`src/rtl/instruction_sequencer.sv`:
```
// Instruction-side sequencer: owns the pc, fetches from synchronous-read memory and
// hands each instruction to controlpath, parking in HALT until a user_clock press.
module instruction_sequencer #(
  parameter int unsigned            ADDR_W   = 8,
  parameter logic [ADDR_W-1:0]      RESET_PC = '0
) (
  input  logic              clock,
  input  logic              reset,
  input  logic              user_clock,
  input  logic              program_counter_increment,
  input  logic              jump_enable,
  input  logic [ADDR_W-1:0] jump_target,
  input  logic              halt_request,
  output logic [ADDR_W-1:0] mem_addr,
  input  logic [15:0]       mem_data,
  output logic [15:0]       current_instruction,
  output logic              instruction_valid,
  output logic              halted,
  output logic [ADDR_W-1:0] program_counter
);

  typedef enum logic [1:0] {StFetch, StLoad, StExec, StHalt} state_e;

  state_e            state_q, state_d;
  logic [ADDR_W-1:0] pc_q, pc_d;
  logic [15:0]       instr_q, instr_d;
  logic [1:0]        sync_q;
  logic              prev_q;
  logic              edge_q;

  always_ff @(posedge clock) begin
    if (reset) begin
      state_q <= StFetch;
      pc_q    <= RESET_PC;
      instr_q <= '0;
      sync_q  <= '0;
      prev_q  <= 1'b0;
      edge_q  <= 1'b0;
    end else begin
      state_q <= state_d;
      pc_q    <= pc_d;
      instr_q <= instr_d;
      sync_q  <= {sync_q[0], user_clock};
      prev_q  <= sync_q[1];
      // Single-cycle pulse; if it lands outside HALT it is simply lost.
      edge_q  <= sync_q[1] & ~prev_q;
    end
  end

  always_comb begin
    state_d = state_q;
    pc_d    = pc_q;
    instr_d = instr_q;
    unique case (state_q)
      StFetch: state_d = StLoad;
      StLoad: begin
        instr_d = mem_data;
        state_d = StExec;
      end
      StExec: begin
        if (halt_request) begin
          pc_d    = pc_q + ADDR_W'(1);
          state_d = StHalt;
        end else if (jump_enable) begin
          pc_d    = jump_target;
          state_d = StFetch;
        end else if (program_counter_increment) begin
          pc_d    = pc_q + ADDR_W'(1);
          state_d = StFetch;
        end
      end
      StHalt: begin
        if (edge_q) state_d = StFetch;
      end
      default: state_d = StFetch;
    endcase
  end

  assign mem_addr            = pc_q;
  assign program_counter     = pc_q;
  assign current_instruction = instr_q;
  assign instruction_valid   = (state_q == StExec);
  assign halted              = (state_q == StHalt);

endmodule

```
`config.mk`:
```
export PLATFORM = ihp-sg13g2
export DESIGN_NAME = instruction_sequencer
export DESIGN_NICKNAME = d
export VERILOG_FILES = /design/src/rtl/instruction_sequencer.sv
export SDC_FILE = /design/constraint.sdc
export NUM_CORES = 1
export LEC_CHECK = 0
export ABC_CLOCK_PERIOD_IN_PS = 800
export BUFFER_PORTS_ARGS = -buffer_cell sg13g2_buf_2
export CAP_MARGIN = 0
export CORE_MARGIN = 35
export CORE_UTILIZATION = 45
export DETAILED_ROUTE_END_ITERATION = 10
export PLACE_DENSITY = 0.78
export SETUP_SLACK_MARGIN = 0.5
export SKIP_CTS_REPAIR_TIMING = 1
export SLEW_MARGIN = 20
export SYNTH_ARGS = -nofsm -noshare
export SYNTH_HDL_FRONTEND = slang
export SYNTH_SLANG_ARGS = --single-unit
```
`constraint.sdc`:
```
create_clock -name clock -period 0.8 [get_ports clock]
set_input_delay 0.24 -clock clock [delete_from_list [all_inputs] [get_ports clock]]
set_output_delay 0.24 -clock clock [all_outputs]
set_load 0.005 [all_outputs]
```
# ---- Yosys cells after proc, flatten, opt, wreduce, memory -nomap -nowiden
# Cells that the tools add are included.
dict set report word_totals {
  ff_bits 30
  output_inout_bits 34
  word_cells 26
  in_bits 30
}
dict set report op_classes {
  bitwise 2
  muxes 8
  addsub 1
  n_eq_ne 5
  reduce_logical 4
}
# operator count
set op_table {}
lappend op_table {{$mux 8} 3}
lappend op_table {{$add 8x1->8 const B} 1}
lappend op_table {{$mux 2} 4}
lappend op_table {{$pmux 2 s4} 1}
lappend op_table {{$eq 2x2->1 const B} 2}
lappend op_table {{$ne 4x4->1 const B} 1}
lappend op_table {{$reduce_and 2->1} 2}
lappend op_table {{$reduce_bool 3->1} 1}
lappend op_table {{$eq 2x1->1 const B} 1}
lappend op_table {{$logic_not 2->1} 1}
lappend op_table {{$ne 2x1->1 const B} 1}
lappend op_table {{$and 1x1->1} 1}
lappend op_table {{$not 1->1} 1}

# ---- Depth between registers and ports, before layout
# Gate-level depths: netlist of run 1.
dict set report depth {
  depth_word 4
  mapped_depth 5
  ltp_nobuf 4
}

# ---- Worst setup path after synthesis of run 1
# Ideal clock, no wire load.
dict set report synth_path {
  path_kind {reg2reg}
  start {register state_q[1]}
  end {register pc_q[0] (netlist: mem_addr[0])}
  n_path_buf 1
  t_arrival_ns 0.716
  synth_period_minus_slack_ns 0.854
  setup_ns 0.138
  required_ns 0.662
  stages_incl_launch_ff 6
  slack_ns -0.054
  cell_sequence {dfrbpq_1 nor2b_2 nor2b_2 buf_8 o21ai_1 a221oi_1}
}
dict set report synth_via {
  elab_chain_len 2
}
# item line_no
set synth_rtl {}
lappend synth_rtl {{start, declared} 24} ;# state_e state_q, state_d;
lappend synth_rtl {{start signal, assigned} 33} ;# state_q <= StFetch;
lappend synth_rtl {{start signal, assigned} 40} ;# state_q <= state_d;
lappend synth_rtl {{$eq 2x2->1} -}
lappend synth_rtl {{net instruction_valid} 17} ;# output logic instruction_valid,
lappend synth_rtl {{$reduce_and 2->1 (no line)} -}
lappend synth_rtl {{end signal, assigned} 41} ;# pc_q <= pc_d;
lappend synth_rtl {{end, declared} 25} ;# logic [ADDR_W-1:0] pc_q, pc_d;
# The timed path passes the listed nets, and every way through them passes these cells.
# A chain may end at the register's enable or synchronous reset.

# ---- Worst setup path after layout of run 1
dict set report layout_path {
  start {register state_q[1]}
  end {output port instruction_valid}
}
dict set report layout_via {
  elab_chain_len 1
}
# item line_no
set layout_rtl {}
lappend layout_rtl {{$eq 2x2->1} 82} ;# assign instruction_valid = (state_q == StExec);
lappend layout_rtl {{end, declared} 17}
# Every way passes these cells.

==> results of run 1 <==
-- metal layers --
metal | global-route usage, % | vias up | part of all wire (%)
Metal2 | 11.41 | 869 | 57
Metal4 | 0 | 0 | 5.1
Metal1 | - | 859 | -
Metal5 | 0 | - | 0
Metal3 | 6.747 | 82 | 37
-- state kept, by name, summed over array words and instances, names as in the netlist --
signal / count
prev_q: 1
current_instruction: 16
state_q: 2
sync_q: 2
mem_addr: 8
edge_q: 1
-- cell type report --
cell class / count / area share [%]
clock buffers: 13 / 3.411
clock inverters: 2 / 0.2326
inverters: 6 / 1.085
multi-input cells: 118 / 25.66
flip-flops and latches: 30 / 31.94
tie cells: 30 / 4.651
repair buffers: 123 / 33.02
-- where the power goes --
part	total (µW)	internal (µW)	switching [µW]
combinational	574	306	267
clock	873	474	398
sequential	2170	2140	34.7
-- worst max-delay path, cell delays in order (launching register included) --
cell and delay [ns]:
dfrbpq_2 0.19, nor2b_2 0.11, buf_1 0.10, buf_1 0.07, buf_2 0.08
-- worst paths after layout --
| kind | slack, ns | cells after the start | to |
|---|---|---|---|
| worst max-delay path | -0.21 | 4 | instruction_valid |
| worst min-delay path | 0.17 | 2 | sync_q[0] |
| worst max register to register | -0.19 | 7 | mem_addr[7] |
| worst min register to register | 0.24 | 1 | edge_q |
-- cells in the mapped netlist (all sizes together) --
cell	count	area share, %
nor3	4	1.3
nand3	3	1.0
a21o	1	0.47
a21oi	27	9.0
nor2b	7	2.7
nand2b	4	1.3
o21ai	16	5.4
nor4	2	0.80
dfrbpq	30	54
nand2	35	9.4
a221oi	3	1.6
and2	8	2.7
and3	1	0.47
and4	2	1.1
tiehi	1	0.27
inv	6	1.2
nor2	5	1.5
buf	16	5.6
-- logic make-up after synthesis --
| group | share of synthesized area, % |
|---|---|
| buf+inv | 6.823 |
| compound gates | 16.45 |
| simple gates | 22.27 |
| flops | 54.18 |
| other cells | 0.2676 |
-- stage by stage --
step	instance area (µm²)	hold slack, ns
2_1_floorplan	3074	0.2144
3_3_place_gp	3674	0.2212
3_5_place_dp	3674	0.2260
4_1_cts	3845	0.1642
5_1_grt	4681	0.1552
6_report	4681	0.1732
==> results.cfg, run 1 <==
[floorplanning]
tap_cells = 0
io_pins = 64
dieArea_um2 = 21800
coreArea_um2 = 5550
die_w_um = 147.6
rows = 19
die_h_um = 147.6
start_util_pct = 48.87

[critical_path]
crit_arrival_ns = 0.77
startpoint_type = register
critPathKind = register to primary output
r2r_start = state_q[1]
endpoint_kind = primary output
critical_path.startpoint = state_q[1]
crit_required_ns = 0.56
crit_fanout = 2

[logic_synthesis]
synth_warnings = 1
ys_types = 22
synthesis.area_um2 = 2713
syn-instance-count = 171
ys_seq_area_share_pct = 54.18
synth_seq_cells = 30
syn_area_per_cell_um2 = 15.86

[clocking]
htree_num_levels = 3
cts_tree = built
clock_latency_ns = 0.22
clk_pin_slew_ns = 0.04
clockRootBuffer = buf_4
cts_buffer_depth = 2
cts.sinks = 30
numCtsBuffers = 9

[pwr]
ir_drop_v = 0.005477
p_per_area_nw_per_um2 = 773.0
total_power_uw = 3618
p_leak_uw = 0.1053

[detailed_routing]
routed_wl_um = 9292
drt_iter0_drc = 139
drt_first_pass_iters = 4
post_drt_wl_per_cell_um = 28.86
drc_errors = 0
final_antenna_net_count = 0
metal2Wirelength_um = 5342
drt-vias-per-instance = 5.621
route.metal3.wl_um = 3472
wl_metal4_um = 477
num_vias = 1810

[place]
pre_cts_ws_ns = -0.1873
dp_hpwl_um = 5923
io_buffer_count = 63
placed_cells = 279
gp_congestion = 0.5163

[grt]
grt-ovfl-total = 0
antenna_found_initial = 0
grt_first_pass_wirelength_um = 10220
grt_pass1_vias = 1444
grt_usage_pct = 4.418
grt_max_degree = 9

[sta]
fin_crit_sh_pct = 126.4
drv_fanout = 0
fin_ws_ns = -0.2113
rsz0062_at_grt = yes
worst_clock_skew_ns = 0.005370
relSlewSlack_pct = 91.76
finalHoldViolCount = 0
finalCriticalPeriod_ns = 1.011
setup_tns_ns = -1.915
max_freq_mhz = 988.8
finalSetupViolCount = 24
tightest_slew_ns = 0.2066
slew_viol_final = 0

[cells_and_area]
fin_nets = 348
regArea_um2 = 1495
multiInputGateArea_um2 = 1201
instances_no_fill = 322
fill_cells = 190
finish.utilization_pct = 84.34
drive_gt1_share_pct = 45.96
layout_common_cells = 50 x buf_2, 42 x buf_1, 34 x buf_8
layout_commonest_cell = buf_2
insertedDiodeCount = 0
area_delta_synth_final_pct = 72.58

[flow_run]
max-cap-violations = 0

[worst_hold_path]
min-delay-start = user_clock
hold_class = primary input to register

[outcome]
violations = setup timing
status = finished, violations left
Power figures use the tool's default switching activity.
==> inputs of run 2 (changes only) <==
--- a/config.mk
+++ b/config.mk
@@ -5,13 +5,13 @@
 export SDC_FILE = /design/constraint.sdc
 export NUM_CORES = 1
 export LEC_CHECK = 0
-export ABC_CLOCK_PERIOD_IN_PS = 800
+export ABC_CLOCK_PERIOD_IN_PS = 1000
 export BUFFER_PORTS_ARGS = -buffer_cell sg13g2_buf_2
 export CAP_MARGIN = 0
 export CORE_MARGIN = 35
 export CORE_UTILIZATION = 45
 export DETAILED_ROUTE_END_ITERATION = 10
-export PLACE_DENSITY = 0.78
+export PLACE_DENSITY = 0.75
 export SETUP_SLACK_MARGIN = 0.5
 export SKIP_CTS_REPAIR_TIMING = 1
 export SLEW_MARGIN = 20
==> constraint.sdc (replaced) <==
create_clock -name clock -period 1 [get_ports clock]
set_input_delay 0.3 -clock clock [delete_from_list [all_inputs] [get_ports clock]]
set_output_delay 0.3 -clock clock [all_outputs]
set_load 0.005 [all_outputs]
==> results.cfg, run 2 (same netlist as run 1, synthesis figures left out) <==
[floorplanning]
die_h_um = 147.6
rows = 19
tap_cells = 0
die_w_um = 147.6
dieArea_um2 = 21800
start_util_pct = 48.87
io_pins = 64
coreArea_um2 = 5550

[detailed_routing]
drt-vias-per-instance = 5.073
drc_errors = 0
drt_first_pass_iters = 4
num_vias = 1593
routed_wl_um = 8507
drt_iter0_drc = 82
post_drt_wl_per_cell_um = 27.09
final_antenna_net_count = 0

[critical_path]
worstPathCellList = nor2b_2 > buf_2 > buf_2
r2r_start = state_q[1]
startpoint_type = register
rrSetupSlack_ns = 0.03
crit_path_max_incr_delay_ns = 0.21
crit_buf_inv = 2
critPathMostFrequentCell = buf_2
crit_arrival_ns = 0.70
critPathKind = register to primary output
critPathSlowestCell = dfrbpq_2
crit_required_ns = 0.70
critical_path.startpoint = state_q[1]
endpoint_kind = primary output
crit_fanout = 3
cpLargestDelayFamily = flip-flops

[clocking]
clockRootBuffer = buf_4
numCtsBuffers = 9
clock_latency_ns = 0.22
clk_pin_slew_ns = 0.04
cts_tree = built
cts.sinks = 30
cts_buffer_depth = 2
htree_num_levels = 3

[grt]
grt_first_pass_wirelength_um = 10300
grt_max_degree = 9
antenna_found_initial = 0
grt-ovfl-total = 0
grt_pass1_vias = 1384
grt_usage_pct = 4.373

[cells_and_area]
insertedDiodeCount = 0
largest_reg_flops = 16
fin_area_um2 = 4705
drive_gt1_share_pct = 51.59
fin_nets = 340
layout_commonest_cell = buf_2
layout_common_cells = 41 x buf_2, 40 x buf_1, 36 x buf_8
area_delta_synth_final_pct = 73.44
finish.utilization_pct = 84.77

[sta]
max_freq_mhz = 998.3
slew_viol_final = 0
worst_clock_skew_ns = 0.005772
tightest_slew_ns = 0.2609
relSlewSlack_pct = 89.60
setup_tns_ns = -0.003252
fin_crit_sh_pct = 100.2
drv_fanout = 0
rsz0062_at_grt = yes
finalCriticalPeriod_ns = 1.002
finalHoldViolCount = 0
fin_hold_ws_ns = 0.2267
finalSetupViolCount = 2
fin_ws_ns = -0.001721

[pwr]
ir_drop_v = 0.007762
p_leak_uw = 0.1029
p_per_area_nw_per_um2 = 618.7

[place]
gp_congestion = 0.5303
place_area_um2 = 3563
io_buffer_count = 63
dp_hpwl_um = 5937

[flow_run]
max-cap-violations = 0

[outcome]
violations = setup timing
status = finished, violations left

[worst_hold_path]
min-delay-start = prev_q
hold_class = register to register
run 2: cell types whose count changed in the layout (fill, tap and decap cells not counted), sizes merged:
| cell | delta |
|---|---|
| buf | -8 |
run 2: cell type report:
class                   instances  area, µm²
inverters                       6      50.80
repair buffers                115       1511
flip-flops and latches         30       1515
tie cells                      30      217.7
multi-input cells             118       1239
fillers                       205      845.5
clock inverters                 2      10.89
clock buffers                  13      159.7
run 2: report_power, final:
group | internal [µW] | switching [µW]
registers | 1720 | 40.5
logic | 265 | 201
clock network | 379 | 306
total | 2360 | 548
run 2: path summary, 6_finish.rpt:
check / endpoint / cells after the start
worst min register to register: edge_q / 1
worst max-delay path: instruction_valid / 3
worst max register to register: mem_addr[6] / 6
worst min-delay path: edge_q / 1
run 2: metal layers:
layer | vias up | wire length, µm | share of wire, % | global-route usage (%)
Metal2 | 713 | 4828 | 57 | 10.46
Metal1 | 844 | - | - | -
Metal5 | - | 0 | 0 | 0
Metal4 | 0 | 188 | 2.2 | 0
Metal3 | 36 | 3490 | 41 | 7.343
run 2: worst register-to-register path, stage delays in order, from the launching register on:
cell and delay (ns):
dfrbpq_2 0.21, nor2b_2 0.12, buf_1 0.07, nor2b_2 0.18
buf_1 0.12, a21o_1 0.10, a21oi_1 0.06
run 2: metrics by stage:
stage                     cells  worst slack, ns  total power, µW
after CTS                   277         -0.04026             2711
after global placement      262         0.008819             2024
after global routing        314         -0.05485             3007
after floorplan             200           0.1193             1920
final                       314        -0.001721             2911
after detailed placement    262         -0.03381             2031
==> inputs of run 3 (changes only) <==
--- a/config.mk
+++ b/config.mk
@@ -5,6 +5,7 @@
 export SDC_FILE = /design/constraint.sdc
 export NUM_CORES = 1
 export LEC_CHECK = 0
+export ABC_AREA = 1
 export ABC_CLOCK_PERIOD_IN_PS = 1000
 export BUFFER_PORTS_ARGS = -buffer_cell sg13g2_buf_2
 export CAP_MARGIN = 0
@@ -12,6 +13,7 @@
 export CORE_UTILIZATION = 45
 export DETAILED_ROUTE_END_ITERATION = 10
 export PLACE_DENSITY = 0.75
+export RECOVER_POWER = 25
 export SETUP_SLACK_MARGIN = 0.5
 export SKIP_CTS_REPAIR_TIMING = 1
 export SLEW_MARGIN = 20
==> results.cfg, run 3 <==
[pwr]
p_seq_share_pct = 59.7
p_leak_uw = 0.1126
share_comb_of_total_power_pct = 17.4
clkPwrFrac_pct = 22.9
total_power_uw = 3035
p_per_area_nw_per_um2 = 695.2
swShare_pct = 18.98
internal_power_uw = 2459
p_sw_uw = 576.0
ir_drop_v = 0.01244

[logic_synthesis]
syn-instance-count = 170
synth_seq_cells = 30
synth.most_common_cell = dfrbpq_1
synthTopCellsByArea = dfrbpq_1 56%, a21oi_1 9.3%, o21ai_1 7.5%, inv_1 5.6%, nand2_1 4.1%
synth_commonest_cells = 30 x dfrbpq_1, 27 x a21oi_1, 27 x inv_1
synth-main-ff-cell = dfrbpq_1
ys_seq_area_share_pct = 55.56
syn_area_per_cell_um2 = 15.56
yosysTopAreaCellShare_pct = 55.56
ys_types = 25
synth_warnings = 1
synthesis.area_um2 = 2645
synth_top_area_cell = dfrbpq_1

[cells_and_area]
fill_cells = 224
instances_no_fill = 318
insertedDiodeCount = 0
fin_nets = 343
finish.utilization_pct = 79.64
multiInputGateArea_um2 = 938.0
largest_reg_flops = 16
area_delta_synth_final_pct = 65.02
drive_gt1_share_pct = 42.77
regArea_um2 = 1497
layout_commonest_cell = buf_2
layout_common_cells = 59 x buf_2, 40 x buf_1, 30 x tiehi

[flow_run]
max-cap-violations = 0

[worst_hold_path]
hold_end = sync_q[0]
hold_class = primary input to register
min_delay_path_depth = 2
min-delay-start = user_clock

[critical_path]
rrSetupSlack_ns = 0.03
crit_required_ns = 0.70
worst_r2r_path_depth = 8
startpoint_type = register
crit_fanout = 3
regToRegEndpoint = mem_addr[6]
endpoint_kind = primary output
crit_arrival_ns = 0.69
critPathKind = register to primary output
r2r_start = mem_addr[0]

[place]
placed_cells = 269
gp_congestion = 0.5400
pre_cts_ws_ns = -0.02188
dp_hpwl_um = 5672
io_buffer_count = 63

[clocking]
cts.sinks = 30
htree_num_levels = 3
cts_tree = built
clockRootBuffer = buf_4
cts_buffer_depth = 2
numCtsBuffers = 9
clk_pin_slew_ns = 0.04
clock_latency_ns = 0.22

[floorplanning]
rows = 19
dieArea_um2 = 21510
coreArea_um2 = 5481
start_util_pct = 48.26
die_h_um = 146.7
tap_cells = 0
io_pins = 64
die_w_um = 146.7

[grt]
grt_max_degree = 9
antenna_found_initial = 0
grt-ovfl-total = 0
grt_pass1_vias = 1391
grt_usage_pct = 4.275
grt_first_pass_wirelength_um = 9705

[detailed_routing]
final_antenna_net_count = 0
drt-vias-per-instance = 4.789
drt_iter0_drc = 63
drc_errors = 0
routed_wl_um = 7501
post_drt_wl_per_cell_um = 23.59
num_vias = 1523
drt_first_pass_iters = 4

[sta]
finalHoldViolCount = 0
relSlewSlack_pct = 92.81
drv_fanout = 0
tightest_slew_ns = 0.1803
fin_hold_ws_ns = 0.2315
finalSetupViolCount = 0
slew_viol_final = 0
fin_ws_ns = 0.01177
max_freq_mhz = 1012
worst_clock_skew_ns = 0.002535
finalCriticalPeriod_ns = 0.9882
rsz0062_at_grt = yes
fin_crit_sh_pct = 98.82

[outcome]
status = finished clean
-- run 3: logic make-up (layout without fill, tap and decap cells) --
kind of cell	Yosys count	count (layout)	share of synthesized area (%)
AOI/OAI and AO/OA	54	54	19.41
buffers and inverters	44	163	10.70
and+or+nand+nor	41	41	14.06
DFF	30	30	55.56
other	1	30	0.2743
-- run 3: worst max-delay path by stage --
stage / from / to / slack [ns] / cells past startpoint
after global routing: mem_addr[0] / mem_addr[6] / -0.07 / 8
after floorplan: jump_enable / mem_addr[4] / 0.05 / 7
final: state_q[1] / instruction_valid / 0.01 / 4
after detailed placement: jump_enable / mem_addr[4] / -0.02 / 6
after global placement: jump_enable / mem_addr[4] / -0.01 / 6
after CTS: state_q[1] / instruction_valid / -0.02 / 4
-- run 3: power by group through the flow --
stage          Sequential (µW)  Clock, µW  Combinational, µW
2_1_floorplan             1810          0                195
6_report                  1810        695                528
4_1_cts                   1800        711                351
3_5_place_dp              1810          0                348
3_3_place_gp              1810          0                343
5_1_grt                   1820        762                573
-- run 3: layout make-up --
type / instances / area share, %
flip-flops and latches: 30 / 34.29
repair buffers: 118 / 30.84
multi-input cells: 95 / 21.49
tie cells: 30 / 4.988
inverters: 29 / 4.323
clock buffers: 14 / 3.824
clock inverters: 2 / 0.2494
-- run 3: metrics by stage --
stage / setup TNS [ns] / area [µm²]
2_1_floorplan: 0 / 3035
3_3_place_gp: -0.01602 / 3562
3_5_place_dp: -0.05747 / 3562
4_1_cts: -0.01748 / 3739
5_1_grt: -0.1951 / 4365
6_report: 0 / 4365
-- run 3: critical path, stage by stage, from the launching register on --
cell and delay, ns:
dfrbpq_2 0.20, inv_2 0.04, nor2_2 0.05, buf_2 0.10, buf_8 0.08
-- run 3: layer usage --
metal	share of wire [%]	wire [µm]	GRT usage [%]
Metal2	57	4251	10.40
Metal3	42	3139	7.037
Metal4	1.5	110	0
Metal5	0	0	0
